<file path="config.mk">
export PLATFORM = asap7
export DESIGN_NAME = riscv_id_instr_queue
export DESIGN_NICKNAME = d
export VERILOG_FILES = /design/src/rtl/riscv_id_instr_queue.sv
export SDC_FILE = /design/constraint.sdc
export NUM_CORES = 1
export LEC_CHECK = 0
export BUFFER_PORTS_ARGS = -buffer_cell BUFx2_ASAP7_75t_R
export CORE_MARGIN = 1.2
export CORE_UTILIZATION = 55
export CORNER = BC
export CTS_BUF_LIST = BUFx4_ASAP7_75t_R BUFx8_ASAP7_75t_R BUFx16f_ASAP7_75t_R
export CTS_CLUSTER_DIAMETER = 15
export DETAILED_ROUTE_END_ITERATION = 16
export GPL_TIMING_DRIVEN = 0
export PLACE_DENSITY = 0.88
export RECOVER_POWER = 25
export SLEW_MARGIN = 40
export SYNTH_ARGS = -nofsm -noshare
export SYNTH_HDL_FRONTEND = slang
export SYNTH_SLANG_ARGS = --single-unit
</file>
<file path="constraint.sdc">
# times in ps, capacitances in fF
create_clock -name clk -period 300 [get_ports clk]
set_input_delay 60 -clock clk [delete_from_list [all_inputs] [get_ports clk]]
set_output_delay 60 -clock clk [all_outputs]
set_load 0.5 [all_outputs]
</file>
<file path="src/rtl/riscv_id_instr_queue.sv">
// Fetch-to-decode instruction queue: DEPTH-entry FIFO of {pc, instr} with
// first-word fall-through head, flush with saturating discard count.
module riscv_id_instr_queue #(
    parameter int DATA_WIDTH  = 64,
    parameter int INSTR_WIDTH = 32,
    parameter int DEPTH       = 4
) (
    input  logic                         clk,
    input  logic                         reset,
    input  logic                         enable,
    input  logic                         i_flush,
    input  logic                         i_valid,
    input  logic [INSTR_WIDTH-1:0]       i_instr,
    input  logic [DATA_WIDTH-1:0]        i_pc,
    output logic                         o_ready,
    output logic                         o_valid,
    input  logic                         i_ready,
    output logic [INSTR_WIDTH-1:0]       o_instr,
    output logic [DATA_WIDTH-1:0]        o_pc,
    output logic [4:0]                   o_rs1_addr,
    output logic [4:0]                   o_rs2_addr,
    output logic [4:0]                   o_rd_addr,
    output logic                         o_illegal,
    output logic [$clog2(DEPTH):0]       o_count,
    output logic                         o_full,
    output logic                         o_empty,
    output logic [15:0]                  o_flushed
);

    localparam int AW = $clog2(DEPTH);
    localparam int CW = AW + 1;

    logic [DATA_WIDTH-1:0]  pc_mem    [DEPTH];
    logic [INSTR_WIDTH-1:0] instr_mem [DEPTH];
    logic [AW-1:0]          wptr;
    logic [AW-1:0]          rptr;
    logic [CW-1:0]          count;
    logic [15:0]            flushed;
    logic [16:0]            flush_sum;
    logic                   push;
    logic                   pop;

    assign o_count   = count;
    assign o_full    = (count == CW'(DEPTH));
    assign o_empty   = (count == '0);
    assign o_flushed = flushed;

    // reset gates o_ready so fetch never sees an accepting queue during reset
    assign o_ready = enable && !o_full && !i_flush && !reset;
    assign o_valid = enable && !o_empty && !i_flush;
    assign push    = i_valid && o_ready;
    assign pop     = o_valid && i_ready;

    assign o_instr    = instr_mem[rptr];
    assign o_pc       = pc_mem[rptr];
    assign o_rs1_addr = o_instr[19:15];
    assign o_rs2_addr = o_instr[24:20];
    assign o_rd_addr  = o_instr[11:7];
    assign o_illegal  = o_valid && (o_instr[1:0] != 2'b11);

    always_comb begin
        flush_sum = {1'b0, flushed} + 17'(count);
    end

    always_ff @(posedge clk or posedge reset) begin
        if (reset) begin
            wptr    <= '0;
            rptr    <= '0;
            count   <= '0;
            flushed <= '0;
        end else if (enable) begin
            if (i_flush) begin
                wptr    <= '0;
                rptr    <= '0;
                count   <= '0;
                flushed <= flush_sum[16] ? '1 : flush_sum[15:0];
            end else begin
                if (push) wptr <= wptr + 1'b1;
                if (pop)  rptr <= rptr + 1'b1;
                case ({push, pop})
                    2'b10:   count <= count + 1'b1;
                    2'b01:   count <= count - 1'b1;
                    default: count <= count;
                endcase
            end
        end
    end

    // storage is deliberately not reset; entries are only exposed while non-empty
    always_ff @(posedge clk) begin
        if (push) begin
            pc_mem[wptr]    <= i_pc;
            instr_mem[wptr] <= i_instr;
        end
    end

endmodule

</file>
<file path="asap7_excerpts/config.mk">
# Some lines of asap7/config.mk
# The design's config.mk overrides what is set with ?=.
export DONT_USE_CELLS          = *x1p*_ASAP7* *xp*_ASAP7*
export DONT_USE_CELLS          += SDF* ICG*
export IO_PLACER_H             ?= M4
export IO_PLACER_V             ?= M5
export PLACE_DENSITY ?= 0.60
export MIN_ROUTING_LAYER       ?= M2
export MIN_CLK_ROUTING_LAYER   ?= M4
export MAX_ROUTING_LAYER       ?= M7
</file>
<file path="asap7_excerpts/tech.lef">
# Some lines of asap7/lef/asap7_tech_1x_201209.lef
LAYER M1
  TYPE ROUTING ;
  DIRECTION VERTICAL ;
  PITCH 0.036 ;
  WIDTH 0.018 ;
END M1
LAYER M2
  TYPE ROUTING ;
  DIRECTION HORIZONTAL ;
  WIDTH 0.018 ;
  PITCH 0.045 0.036 ;
END M2
LAYER M3
  TYPE ROUTING ;
  DIRECTION VERTICAL ;
  PITCH 0.036 ;
  WIDTH 0.018 ;
END M3
LAYER M4
  TYPE ROUTING ;
  DIRECTION HORIZONTAL ;
  PITCH 0.048 ;
  WIDTH 0.024 ;
END M4
LAYER M5
  TYPE ROUTING ;
  DIRECTION VERTICAL ;
  PITCH 0.048 ;
  WIDTH 0.024 ;
END M5
LAYER M6
  TYPE ROUTING ;
  DIRECTION HORIZONTAL ;
  PITCH 0.064 ;
  WIDTH 0.032 ;
END M6
LAYER M7
  TYPE ROUTING ;
  DIRECTION VERTICAL ;
  PITCH 0.064 ;
  WIDTH 0.032 ;
  TYPE ROUTING ;
  DIRECTION VERTICAL ;
END M7
# Some lines of asap7/lef/asap7sc7p5t_28_R_1x_220121a.lef
SITE asap7sc7p5t
  CLASS CORE ;
  SIZE 0.054 BY 0.270 ;
END asap7sc7p5t
</file>
<file path="asap7_excerpts/setRC.tcl">
# Some lines of asap7/setRC.tcl
# kohm/um and fF/um, for estimates until the routed wires are extracted.
set_layer_rc -layer M2 -resistance 4.62311E-02 -capacitance 1.84542E-01
set_layer_rc -layer M3 -resistance 3.63251E-02 -capacitance 1.53955E-01
set_layer_rc -layer M4 -resistance 2.03083E-02 -capacitance 1.89434E-01
set_layer_rc -layer M5 -resistance 1.93005E-02 -capacitance 1.71593E-01
set_layer_rc -layer M6 -resistance 1.18619E-02 -capacitance 1.76146E-01
set_layer_rc -layer M7 -resistance 1.25311E-02 -capacitance 1.47030E-01
set_wire_rc -signal -resistance 3.23151E-02 -capacitance 1.73323E-01
set_wire_rc -clock -resistance 5.13971E-02 -capacitance 1.44549E-01
</file>
<file path="asap7_excerpts/cells.lib">
/* Excerpt of the cell library that the flow read, with its values unchanged. It holds, for a
   selection of cell families, the type with the most total area after synthesis (run 1). It also
   covers part of the worst setup path after synthesis (run 1). Delay tables are given for some arcs
   of that path, cut to the rows and columns near its slews and loads. All files have the units and
   conditions of the first. Everything else is left out. */
/* asap7/lib/NLDM/asap7sc7p5t_AO_RVT_FF_nldm_211120.lib.gz */
library (asap7sc7p5t_AO_RVT_FF_nldm_211120) {
  delay_model : table_lookup;
  capacitive_load_unit (1,ff);
  leakage_power_unit : "1pW";
  time_unit : "1ps";
  voltage_unit : "1V";
  nom_temperature : 0;
  nom_voltage : 0.77;
  operating_conditions (PVT_0P77V_0C) {
    process : 1;
    temperature : 0;
    voltage : 0.77;
  }
  lu_table_template (delay_template_7x7_x1) {
    variable_1 : input_net_transition;
    variable_2 : total_output_net_capacitance;
  }
  cell (AO21x1_ASAP7_75t_R) {
    area : 0.08748;
    leakage_power () {
      value : 82.0151;
    }
    pin (Y) {
      direction : output;
      function : "(A1 * A2) + (B)";
      timing () {
        related_pin : "A2";
        timing_sense : positive_unate;
        timing_type : combinational;
        cell_fall (delay_template_7x7_x1) {
          index_1 ("5, 10, 20");
          index_2 ("0.72, 1.44, 2.88");
          values ( \
            "13.5205, 15.6911, 19.4653", \
            "14.8948, 17.0571, 20.8193", \
            "17.4909, 19.6835, 23.4778" \
          );
        }
      }
    }
    pin (A1) {
      direction : input;
      capacitance : 0.620008;
      rise_capacitance : 0.620008;
      fall_capacitance : 0.611597;
    }
    pin (A2) {
      direction : input;
      capacitance : 0.634173;
      rise_capacitance : 0.634173;
      fall_capacitance : 0.634001;
    }
    pin (B) {
      direction : input;
      capacitance : 0.634463;
      rise_capacitance : 0.626818;
      fall_capacitance : 0.634463;
    }
  }
}
/* asap7/lib/NLDM/asap7sc7p5t_INVBUF_RVT_FF_nldm_220122.lib.gz */
library (asap7sc7p5t_INVBUF_RVT_FF_nldm_211120) {
  lu_table_template (delay_template_7x7_x1) {
    variable_1 : input_net_transition;
    variable_2 : total_output_net_capacitance;
  }
  cell (BUFx2_ASAP7_75t_R) {
    area : 0.0729;
    pin (Y) {
      direction : output;
      function : "A";
      timing () {
        related_pin : "A";
        timing_sense : positive_unate;
        timing_type : combinational;
        cell_rise (delay_template_7x7_x1) {
          index_1 ("10, 20, 40");
          index_2 ("5.76, 11.52");
          values ( \
            "20.7855, 28.5441", \
            "23.4934, 31.2509", \
            "27.2907, 35.1222" \
          );
        }
      }
    }
    pin (A) {
      direction : input;
      capacitance : 0.577042;
      rise_capacitance : 0.577042;
      fall_capacitance : 0.576706;
    }
  }
}
/* asap7/lib/NLDM/asap7sc7p5t_OA_RVT_FF_nldm_211120.lib.gz */
library (asap7sc7p5t_OA_RVT_FF_nldm_211120) {
  lu_table_template (delay_template_7x7_x1) {
    variable_1 : input_net_transition;
    variable_2 : total_output_net_capacitance;
  }
  cell (OAI21x1_ASAP7_75t_R) {
    area : 0.11664;
    pin (Y) {
      direction : output;
      function : "(!A1 * !A2) + (!B)";
      timing () {
        related_pin : "A2";
        timing_sense : negative_unate;
        timing_type : combinational;
        cell_fall (delay_template_7x7_x1) {
          index_1 ("20, 40, 80");
          index_2 ("0.72, 1.44");
          values ( \
            "8.36556, 10.1542", \
            "10.1684, 12.3779", \
            "12.2802, 15.118" \
          );
        }
      }
    }
    pin (A1) {
      direction : input;
      capacitance : 1.23921;
      rise_capacitance : 1.23921;
      fall_capacitance : 1.22492;
    }
    pin (A2) {
      direction : input;
      capacitance : 1.07892;
      rise_capacitance : 1.07761;
      fall_capacitance : 1.07892;
    }
    pin (B) {
      direction : input;
      capacitance : 1.37889;
      rise_capacitance : 1.37827;
      fall_capacitance : 1.37889;
    }
  }
}
/* asap7/lib/NLDM/asap7sc7p5t_SIMPLE_RVT_FF_nldm_211120.lib.gz */
library (asap7sc7p5t_SIMPLE_RVT_FF_nldm_250407) {
  cell (NOR2x1_ASAP7_75t_R) {
    area : 0.08748;
    cell_leakage_power : 45.8729;
    leakage_power () {
      value : 45.8729;
    }
    pin (Y) {
      direction : output;
      function : "(!A * !B)";
    }
    pin (A) {
      direction : input;
      capacitance : 1.08944;
      rise_capacitance : 1.05275;
      fall_capacitance : 1.08944;
    }
    pin (B) {
      direction : input;
      capacitance : 1.10419;
      rise_capacitance : 1.10419;
      fall_capacitance : 1.10223;
    }
  }
}
/* asap7/lib/NLDM/asap7sc7p5t_SEQ_RVT_FF_nldm_220123.lib */
library (asap7sc7p5t_SEQ_RVT_FF_nldm_220123) {
  lu_table_template (delay_template_7x7) {
    variable_1 : input_net_transition;
    variable_2 : total_output_net_capacitance;
  }
  cell (DFFASRHQNx1_ASAP7_75t_R) {
    area : 0.37908;
    pin (QN) {
      direction : output;
      function : "IQN";
      timing () {
        related_pin : "CLK";
        timing_sense : non_unate;
        timing_type : rising_edge;
        cell_fall (delay_template_7x7) {
          index_1 ("5, 10");
          index_2 ("0.72, 1.44, 2.88");
          values ( \
            "36.5224, 40.4407, 46.7566", \
            "38.0546, 41.9779, 48.2945" \
          );
        }
      }
    }
    pin (CLK) {
      direction : input;
      capacitance : 0.503152;
      rise_capacitance : 0.503152;
      fall_capacitance : 0.502958;
    }
    pin (D) {
      direction : input;
      capacitance : 0.623429;
      rise_capacitance : 0.623429;
      fall_capacitance : 0.620511;
    }
    pin (RESETN) {
      direction : input;
      capacitance : 0.802909;
      rise_capacitance : 0.802909;
      fall_capacitance : 0.800303;
    }
    pin (SETN) {
      direction : input;
      capacitance : 1.16446;
      rise_capacitance : 1.16211;
      fall_capacitance : 1.16446;
    }
    ff (IQN,IQNN) {
      clear : "!SETN";
      clocked_on : "CLK";
      next_state : "!D";
      preset : "!RESETN";
    }
  }
  cell (DFFHQNx1_ASAP7_75t_R) {
    area : 0.2916;
    leakage_power () {
      value : 150.698;
    }
    pin (QN) {
      direction : output;
      function : "IQN";
    }
    pin (CLK) {
      direction : input;
      capacitance : 0.52201;
      rise_capacitance : 0.517449;
      fall_capacitance : 0.52201;
    }
    pin (D) {
      direction : input;
      capacitance : 0.62135;
      rise_capacitance : 0.62135;
      fall_capacitance : 0.619256;
    }
    ff (IQN,IQNN) {
      clocked_on : "CLK";
      next_state : "!D";
    }
  }
}
</file>
# ---- The excerpt's cells in the synthesized netlist (run 1)
# cell_type count area_um2
set synth_cell_usage {}
lappend synth_cell_usage {DFFHQNx1 384 111.974}
lappend synth_cell_usage {AO21x1 408 35.692}
lappend synth_cell_usage {NOR2x1 391 34.205}
lappend synth_cell_usage {OAI21x1 102 11.897}
lappend synth_cell_usage {DFFASRHQNx1 23 8.719}
lappend synth_cell_usage {BUFx2 91 6.634}
lappend synth_cell_usage {{types not in the excerpt (30)} 671 62.315}
lappend synth_cell_usage {total 2070 271.436}

# ---- Cell delays on the worst setup path before layout (run 1)
# No wires, ideal clock.
dict set report synth_path_start {
  kind {register to output}
  launch_clock_arrival_ps 0.0
}
# cell_type pins edge_in_out input_transition_ps load_fF cell_delay_ps
set synth_path_arcs {}
lappend synth_path_arcs {DFFASRHQNx1 {CLK to QN} {rise to fall} 0.0 1.73 40.2}
lappend synth_path_arcs {BUFx2 {A to Y} {fall to fall} 20.6 6.81 25.6}
lappend synth_path_arcs {INVx1 {A to Y} {fall to rise} 20.0 5.20 22.2}
lappend synth_path_arcs {BUFx2 {A to Y} {rise to rise} 34.0 9.08 30.7}
lappend synth_path_arcs {BUFx2 {A to Y} {rise to rise} 30.1 10.78 32.2}
lappend synth_path_arcs {OAI21x1 {A2 to Y} {rise to fall} 35.0 0.63 9.5}
lappend synth_path_arcs {AO21x1 {A2 to Y} {fall to fall} 11.5 1.08 16.4}
lappend synth_path_arcs {BUFx2 {A to Y} {fall to fall} 9.1 0.50 13.3}
dict set report synth_capture {
  arrival_ps 189.9
  t_required_ps 240.0
  setup_slack_ps 50.1
}

==> impl_metrics.env, run 1 <==
export IMPL_fmax_ghz=3.16
export IMPL_fp_row_count=81
export IMPL_cp_max_fo=6
export IMPL_switching_share=0.311
export IMPL_dieArea_sq_um=606
export IMPL_rsz0062_at_grt="yes"
export IMPL_dpl_cell_area_sq_um=294
export IMPL_cts_htree_levels=1
export IMPL_antenna_left=0
export IMPL_synth_cell_types=36
export IMPL_syn_area_per_cell_sq_um=0.131
export IMPL_fin_area_sq_um=308
export IMPL_maxCapViolations=0
export IMPL_drc=0
export IMPL_finalSetupViolCount=110
export IMPL_ctsRootBufferMaster="BUFx8"
export IMPL_track_usage=0.117
export IMPL_dp_hpwl_um=4310
export IMPL_clkSinkCount=407
export IMPL_critPathKind="register to output port"
export IMPL_coreArea_sq_um=484
export IMPL_max_clock_path_buffers=3
export IMPL_synth_main_ff_cell="DFFHQNx1"
export IMPL_crit_required_ps=240
export IMPL_drt_wirelength_per_cell_um=2.40
export IMPL_via_per_inst=7.52
export IMPL_syn_area_sq_um=271
export IMPL_peakVddDrop_mv=9.41
export IMPL_synthDominantCellAreaShare=0.413
export IMPL_drt_iter0_drc=375
export IMPL_power_density_nw_per_um2=28400
export IMPL_crit_arrival_ps=257
export IMPL_die_w_um=24.6
export IMPL_grt_pass1_vias=17900
export IMPL_post_route_util=0.636
export IMPL_pin_count=237
export IMPL_synth_area_top_cells="DFFHQNx1 41%, AO21x1 13%, NOR2x1 13%, OAI21x1 4.4%, OA211x2 4.2%"
export IMPL_synth_common_cells="408 x AO21x1, 391 x NOR2x1, 384 x DFFHQNx1"
export IMPL_synth_async_reset_ratio=0.0565
export IMPL_failed_checks="setup timing"
export IMPL_status="finished, violations left"
export IMPL_synth_area_leader_cell="DFFHQNx1"
export IMPL_drtPass1Iterations=5
export IMPL_start_util=0.561
export IMPL_synth_seq_cells=407
export IMPL_min_period_ps=317
export IMPL_p_seq_frac=0.392
export IMPL_finalHoldViolCount=0
export IMPL_die_h_um=24.6
export IMPL_cp_slowest_cell="DFFASRHQNx1"
export IMPL_synth_seq_area_share=0.445
export IMPL_fin_ws_ps=-16.9
export IMPL_endpoint_kind="output port"
export IMPL_clk_pin_slew_worst_paths_ps=17
export IMPL_yosysWarnings=1
export IMPL_grt_pass1_wl_um=9380
export IMPL_vias=19200
export IMPL_syn_to_final_growth_pct=13.5
export IMPL_critPathLaunchType="register"
export IMPL_syn_inst=2070
export IMPL_diodes=0
export IMPL_hold_class="input pin to register"
export IMPL_insertion_delay_ps=71
export IMPL_power_switching_w=0.00272
export IMPL_leakagePower_nw=200
export IMPL_tightest_slew_ps=155
export IMPL_cts_tree="done"
export IMPL_max_slew_margin_rel=0.515
export IMPL_numCtsBuffers=22
export IMPL_place_congestion=0.560
export IMPL_crit_chain="BUFx6f -> BUFx12f -> BUFx12f -> OA211x2 -> AO21x1 -> BUFx3 -> BUFx3"
export IMPL_grt_max_degree=27
export IMPL_drive_gt1_frac=0.326
export IMPL_drv_slew=0
export IMPL_combPwrFrac=0.438
export IMPL_slowest_delay_ps=53
export IMPL_nNetsFinal=2474
export IMPL_numPortBuffers=234
export IMPL_power_total_w=0.00875
export IMPL_intPower_w=0.00602
export IMPL_fin_crit_sh=1.06
export IMPL_p_clk_frac=0.170
export IMPL_synth_most_common_cell="AO21x1"
export IMPL_routed_wl_um=6110
export IMPL_grt_overflow=0
export IMPL_finClkSkew_ps=7.27
export IMPL_timing_setup_tns_ps=-980
-- worst max-delay path, delay by kind of cell (launching register included) --
| kind | cells | cell delay [ps] |
|---|---|---|
| compound gates | 2 | 43 |
| buf+inv | 5 | 82 |
| flops | 1 | 53 |
-- layout make-up --
type,instances,area [sq um]
fillers,2318,176
multi-input cells,1361,128
flip-flops and latches,407,121
repair buffers,256,20.0
plain buffers,173,19.2
clock buffers,31,7.90
inverters,127,5.74
well taps,162,4.72
clock inverters,9,1.01
tie cells,23,1.01
-- worst paths after layout --
check                                          startpoint  slack [ps]                        end  depth (start not counted)
worst max-delay path                  rptr[0]$_DFFE_PP0P_         -17               o_rd_addr[3]                          7
worst min register to register  instr_mem[3][1]$_DFFE_PP_          35  instr_mem[3][1]$_DFFE_PP_                          1
max in group asynchronous                           reset         246   o_flushed[4]$_DFFE_PP0P_                          2
min in group asynchronous                           reset          27     o_count[1]$_DFFE_PP0P_                          2
worst max register to register     o_count[1]$_DFFE_PP0P_          39    pc_mem[1][21]$_DFFE_PP_                          8
worst min-delay path                              i_pc[8]           4     pc_mem[1][8]$_DFFE_PP_                          2
-- state kept, by name, summed over array words and instances, names as in the netlist --
name and cells:
pc_mem 256, instr_mem 128, o_flushed 16, o_count 3, rptr 2, wptr 2
-- cell families (layout without fill, tap and decap cells) --
logic type / count (synthesis) / in the layout / synth area share
compound gates: 704 / 704 / 0.255
xor+xnor: 5 / 5 / 0.00295
fa+ha+maj: 2 / 2 / 0.00124
buf+inv: 301 / 596 / 0.0849
flops: 407 / 407 / 0.445
other cells: 1 / 23 / 0.000161
simple gates: 650 / 650 / 0.211
-- power groups by stage --
stage / registers [W] / clock network (W) / logic [W]
global placement: 0.00349 / 0 / 0.00349
global route: 0.00346 / 0.00154 / 0.00400
finish: 0.00343 / 0.00149 / 0.00383
detailed placement: 0.00350 / 0 / 0.00353
floorplan: 0.00346 / 0 / 0.00261
CTS: 0.00343 / 0.00149 / 0.00382
-- layer usage --
| layer | share of wire | routed length [um] | track usage | vias to the layer above |
|---|---|---|---|---|
| M3 | 0.48 | 2930 | 0.240 | 1374 |
| M7 | 0 | 0 | 0 | - |
| M1 | - | - | - | 7374 |
| M5 | 0.033 | 204 | 0.0248 | 0 |
| M2 | 0.36 | 2190 | 0.271 | 10200 |
| M6 | 0 | 0 | 0 | 0 |
| M4 | 0.13 | 773 | 0.0346 | 202 |
-- cell usage in the layout (no fill, tap or decap), types with 3 or more instances in the layout --
cell type / count
AND3x1: 3
OR5x1: 3
BUFx8: 5
OA21x2: 5
NAND2x1: 105
OAI21x1: 102
AO21x2: 83
BUFx12f: 12
TIEHIx1: 23
AOI22x1: 3
OR4x1: 9
BUFx3: 104
AND4x1: 8
BUFx4: 8
AO21x1: 405
DFFASRHQNx1: 23
INVx1: 123
OR2x2: 107
OA211x2: 97
OR3x1: 17
DFFHQNx1: 384
AND2x2: 6
INVx2: 5
XNOR2x2: 4
INVx3: 3
BUFx6f: 54
NOR2x1: 391
BUFx4f: 3
BUFx2: 254
BUFx16f: 20
AOI21x1: 5
INVx6: 3
-- what timing repair did --
item | 4_1_cts | 5_1_grt
cloned | 1 | 3
setup buffers | 14 | 4
pin swaps | 9 | 14
hold buffers | 0 | 1
gates resized for setup | 166 | 12
endpoints found under the hold margin | 0 | 2
endpoints found under the setup margin | 112 | 113
-- metrics by stage --
stage | instances | worst slack [ps] | hold slack [ps]
2_1_floorplan | 2092 | 50.1 | 34.1
3_3_place_gp | 2488 | -14.2 | 34.9
3_5_place_dp | 2488 | -14.4 | 35.1
4_1_cts | 2543 | -16.9 | 0.631
5_1_grt | 2549 | -25.2 | 0.404
6_report | 2549 | -16.9 | 3.59
No activity file was read; power rests on OpenSTA's default activity.
==> run 2, diff against run 1 <==
- CELL_PAD_IN_SITES_DETAIL_PLACEMENT: not set -> 0
- CELL_PAD_IN_SITES_GLOBAL_PLACEMENT: not set -> 2
- CORE_ASPECT_RATIO: not set -> 0.5
- CORE_UTILIZATION: 55 -> 39
- PLACE_DENSITY: 0.88 -> 0.93
- clock period: 300 -> 345 ps (I/O delays scaled with it)
==> impl_metrics.env, run 2 (same netlist as run 1, synthesis figures left out) <==
export IMPL_fp_row_count=68
export IMPL_start_util=0.397
export IMPL_ff2ff_path_depth=8
export IMPL_hold_end="pc_mem[0][46]$_DFFE_PP_"
export IMPL_diodes=0
export IMPL_die_h_um=21.1
export IMPL_status="finished, final reports clean"
export IMPL_antenna_left=0
export IMPL_endpoint_kind="output port"
export IMPL_coreArea_sq_um=684
export IMPL_wl_m4_um=352
export IMPL_final_cells=2542
export IMPL_fin_ws_ps=9.11
export IMPL_insertion_delay_ps=70
export IMPL_leakagePower_nw=193
export IMPL_clk_pin_slew_worst_paths_ps=21
export IMPL_nNetsFinal=2461
export IMPL_dp_hpwl_um=4430
export IMPL_fill_cells=3537
export IMPL_numPortBuffers=234
export IMPL_grt_overflow=0
export IMPL_fmax_ghz=2.98
export IMPL_route_layer_m2_wl_um=2530
export IMPL_finalSetupViolCount=0
export IMPL_clkSinkCount=407
export IMPL_ff2ff_setup_slack_ps=76
export IMPL_min_from="i_pc[46]"
export IMPL_pin_count=237
export IMPL_finalHoldViolCount=0
export IMPL_grt_pass1_vias=17200
export IMPL_syn_to_final_growth_pct=11.7
export IMPL_drive_gt1_frac=0.320
export IMPL_crit_required_ps=276
export IMPL_r2r_start="o_count[1]$_DFFE_PP0P_"
export IMPL_fin_crit_sh=0.974
export IMPL_place_ws_ps=14.2
export IMPL_die_w_um=39.7
export IMPL_max_slew_margin_rel=0.518
export IMPL_mostFrequentLayoutCells="407 x AO21x1, 391 x NOR2x1, 384 x DFFHQNx1"
export IMPL_cp_max_fo=4
export IMPL_drv_slew=0
export IMPL_via_per_inst=7.36
export IMPL_post_route_util=0.443
export IMPL_ctsRootBufferMaster="BUFx8"
export IMPL_peakVddDrop_mv=5.80
export IMPL_largest_reg_flops=256
export IMPL_crit_arrival_ps=267
export IMPL_critPathLaunchType="register"
export IMPL_routed_wl_um=6320
export IMPL_dp_cells=2497
export IMPL_grt_max_degree=28
export IMPL_hold_depth=2
export IMPL_drt_wirelength_per_cell_um=2.49
export IMPL_finClkSkew_ps=7.60
export IMPL_cts_htree_levels=1
export IMPL_cts_hold_buf=0
export IMPL_maxCapViolations=0
export IMPL_grt_pass1_wl_um=9430
export IMPL_min_period_ps=336
export IMPL_numCtsBuffers=21
export IMPL_place_congestion=0.537
export IMPL_drc=0
export IMPL_dpl_cell_area_sq_um=294
export IMPL_final_common_cell="AO21x1"
export IMPL_vias=18700
export IMPL_hold_class="input pin to register"
export IMPL_max_clock_path_buffers=3
export IMPL_drtPass1Iterations=4
export IMPL_critPathKind="register to output port"
export IMPL_dieArea_sq_um=836
export IMPL_cts_tree="done"
export IMPL_m3_length_um=3150
export IMPL_whs_ps=11.6
export IMPL_top_register="pc_mem"
export IMPL_tightest_slew_ps=154
export IMPL_timing_rr_end="pc_mem[1][21]$_DFFE_PP_"
export IMPL_fin_area_sq_um=303
export IMPL_track_usage=0.0887
export IMPL_power_density_nw_per_um2=24200
export IMPL_drt_iter0_drc=353
-- run 2: cell types whose count changed in the layout (fill, tap and decap cells not counted), moves of 2 or more --
cell	previous run	this run
BUFx2	254	326
BUFx3	104	45
BUFx6f	54	36
BUFx12f	12	5
BUFx4	8	3
INVx3	3	6
AO21x1	405	407
AO21x2	83	81
INVx6	3	1
-- run 2: worst max-delay path: stages (launching register included) --
cell         delay (ps)
DFFASRHQNx1          50
BUFx3                17
BUFx3                12
BUFx4f               14
BUFx3                13
BUFx3                12
NAND2x1               6
OA211x2              26
AO21x2               22
AOI21x1               8
BUFx2                14
-- run 2: worst max path at each step --
stage,start,endpoint,cells past startpoint
after floorplan,rptr[0]$_DFFE_PP0P_,o_rs1_addr[0],7
after global placement,rptr[0]$_DFFE_PP0P_,o_rs1_addr[2],8
after detailed placement,rptr[0]$_DFFE_PP0P_,o_rs1_addr[2],8
after CTS,rptr[0]$_DFFE_PP0P_,o_rs2_addr[3],7
after global routing,rptr[1]$_DFFE_PP0P_,o_rd_addr[1],7
final,rptr[0]$_DFFE_PP0P_,o_illegal,10
-- run 2: layout make-up --
class	instances	area [sq um]	share of cell area
Sequential cell	407	121	0.398
Tap cell	171	4.99	0.0165
Tie cell	23	1.01	0.00332
Timing Repair Buffer	244	18.0	0.0594
Buffer	173	16.8	0.0556
Clock inverter	10	1.04	0.00342
Clock buffer	26	7.10	0.0234
Inverter	127	5.73	0.0189
Multi-Input combinational cell	1361	128	0.421
-- run 2: power breakdown --
part,internal (W),switching (W),leakage (nW),total (W)
Combinational,0.00182,0.00130,130,0.00312
Clock,0.000595,0.000641,7.68,0.00124
Sequential,0.00260,0.000376,55.3,0.00297
Total,0.00501,0.00232,193,0.00733
-- run 2: what timing repair did --
item | in CTS | in global routing
endpoints found under the setup margin | 112 | 23
pin swaps | 0 | 0
setup buffers | 0 | 6
cloned | 0 | 4
gates resized for setup | 28 | 26
endpoints found under the hold margin | 0 | 0
-- run 2: metal layers --
metal  vias up  track usage
M6           0            0
M2       10300        0.203
M1        7345            -
M4         250       0.0136
M5           2       0.0216
M7           -            0
M3         849        0.190
-- run 2: metrics by stage --
stage	TNS (ps)	total power [W]
finish	0	0.00733
floorplan	0	0.00527
CTS	0	0.00734
global route	-0.123	0.00758
detailed placement	0	0.00612
global placement	0	0.00611
==> run 3, diff against run 2 <==
- CELL_PAD_IN_SITES_DETAIL_PLACEMENT: 0 -> 1
- CTS_CLUSTER_SIZE: not set -> 30
==> impl_metrics.env, run 3 (same netlist as run 1, synthesis figures left out) <==
export IMPL_status="finished, final reports clean"
export IMPL_drive_gt1_frac=0.315
export IMPL_cts_tree="done"
export IMPL_dieArea_sq_um=836
export IMPL_antenna_left=0
export IMPL_m3_length_um=3350
export IMPL_drc=0
export IMPL_die_h_um=21.1
export IMPL_finalHoldViolCount=0
export IMPL_grt_pass1_vias=18100
export IMPL_max_clock_path_buffers=3
export IMPL_cp_max_fo=10
export IMPL_grt_max_degree=32
export IMPL_place_congestion=0.537
export IMPL_grt_overflow=0
export IMPL_pin_count=237
export IMPL_coreArea_sq_um=684
export IMPL_syn_to_final_growth_pct=10.5
export IMPL_crit_required_ps=276
export IMPL_combPwrFrac=0.439
export IMPL_clk_pin_slew_worst_paths_ps=26
export IMPL_largest_reg_flops=256
export IMPL_finClkSkew_ps=9.31
export IMPL_top_register="pc_mem"
export IMPL_insertion_delay_ps=70
export IMPL_nNetsFinal=2456
export IMPL_critPathLaunchType="register"
export IMPL_drt_wirelength_per_cell_um=2.58
export IMPL_p_clk_frac=0.143
export IMPL_diodes=0
export IMPL_final_common_cell="AO21x1"
export IMPL_drv_slew=0
export IMPL_cts_htree_levels=1
export IMPL_vias=18700
export IMPL_min_period_ps=340
export IMPL_tightest_slew_ps=158
export IMPL_endpoint_kind="output port"
export IMPL_peakVddDrop_mv=6.35
export IMPL_whs_ps=13.5
export IMPL_die_w_um=39.7
export IMPL_fin_crit_sh=0.985
export IMPL_clkSinkCount=407
export IMPL_power_density_nw_per_um2=23700
export IMPL_p_seq_frac=0.418
export IMPL_start_util=0.397
export IMPL_post_route_util=0.439
export IMPL_hold_class="input pin to register"
export IMPL_routed_wl_um=6510
export IMPL_fill_cells=4351
export IMPL_critPathKind="register to output port"
export IMPL_numPortBuffers=234
export IMPL_intPower_w=0.00483
export IMPL_route_layer_m2_wl_um=2550
export IMPL_dpl_cell_area_sq_um=294
export IMPL_finalSetupViolCount=0
export IMPL_drt_iter0_drc=444
export IMPL_drtPass1Iterations=4
export IMPL_power_switching_w=0.00227
export IMPL_fp_row_count=68
export IMPL_maxCapViolations=0
export IMPL_via_per_inst=7.42
export IMPL_switching_share=0.320
export IMPL_fmax_ghz=2.94
export IMPL_fin_area_sq_um=300
export IMPL_ctsRootBufferMaster="BUFx8"
export IMPL_track_usage=0.0913
export IMPL_leakagePower_nw=190
export IMPL_numCtsBuffers=17
export IMPL_mostFrequentLayoutCells="408 x AO21x1, 391 x NOR2x1, 384 x DFFHQNx1"
export IMPL_dp_hpwl_um=4650
export IMPL_crit_arrival_ps=271
export IMPL_max_slew_margin_rel=0.507
export IMPL_grt_pass1_wl_um=9760
export IMPL_wl_m4_um=323
[run 3: metrics by stage]
step | setup WS (ps) | instances | power [W] | setup TNS [ps]
floorplan | 86.1 | 2092 | 0.00527 | 0
global placement | 14.3 | 2497 | 0.00611 | 0
detailed placement | 13.5 | 2497 | 0.00614 | 0
CTS | -1.16 | 2516 | 0.00712 | -3.45
global route | -0.770 | 2525 | 0.00735 | -1.54
finish | 5.19 | 2525 | 0.00710 | 0
[run 3: area by class of cell]
| class | count | area, sq um | share of cell area |
|---|---|---|---|
| Clock inverter | 1 | 0.408 | 0.00136 |
| Tie cell | 23 | 1.01 | 0.00335 |
| Clock buffer | 19 | 5.22 | 0.0174 |
| Timing Repair Buffer | 243 | 17.8 | 0.0594 |
| Sequential cell | 407 | 121 | 0.402 |
| Multi-Input combinational cell | 1361 | 128 | 0.425 |
| Inverter | 127 | 5.73 | 0.0191 |
| Buffer | 173 | 16.5 | 0.0550 |
| Tap cell | 171 | 4.99 | 0.0166 |
[run 3: power by group through the flow]
| stage | combinational [W] | clock, W | sequential, W |
|---|---|---|---|
| detailed placement | 0.00309 | 0 | 0.00304 |
| CTS | 0.00312 | 0.00102 | 0.00298 |
| floorplan | 0.00227 | 0 | 0.00301 |
| global route | 0.00328 | 0.00107 | 0.00300 |
| global placement | 0.00308 | 0 | 0.00304 |
| finish | 0.00312 | 0.00101 | 0.00297 |
[run 3: final timing paths]
check,start,end,slack [ps],cells after the start
min in group asynchronous,reset,o_flushed[5]$_DFFE_PP0P_,33,2
min,i_instr[28],instr_mem[0][28]$_DFFE_PP_,14,2
max reg2reg,o_count[1]$_DFFE_PP0P_,pc_mem[1][37]$_DFFE_PP_,81,8
max in group asynchronous,reset,o_flushed[6]$_DFFE_PP0P_,279,2
min reg2reg,instr_mem[3][0]$_DFFE_PP_,instr_mem[3][0]$_DFFE_PP_,36,1
max,rptr[0]$_DFFE_PP0P_,o_rs2_addr[2],5,7
[run 3: worst max-delay path: stages (launching register included)]
cell and delay [ps]:
DFFASRHQNx1 55, BUFx6f 21, BUFx4f 20, BUFx4f 22, OA211x2 24, AO21x1 19
BUFx2 15, BUFx2 12
[run 3: per-layer routing]
metal	up-vias	GRT usage
M4	237	0.0125
M5	2	0.0222
M2	10400	0.202
M3	743	0.203
M1	7323	-
M6	0	0
M7	-	0
[run 3: timing repair]
item,CTS,global route
gates resized for setup,23,23
gates cloned,0,1
endpoints found under the setup margin,111,52
setup buffers,0,8
hold buffers,0,0
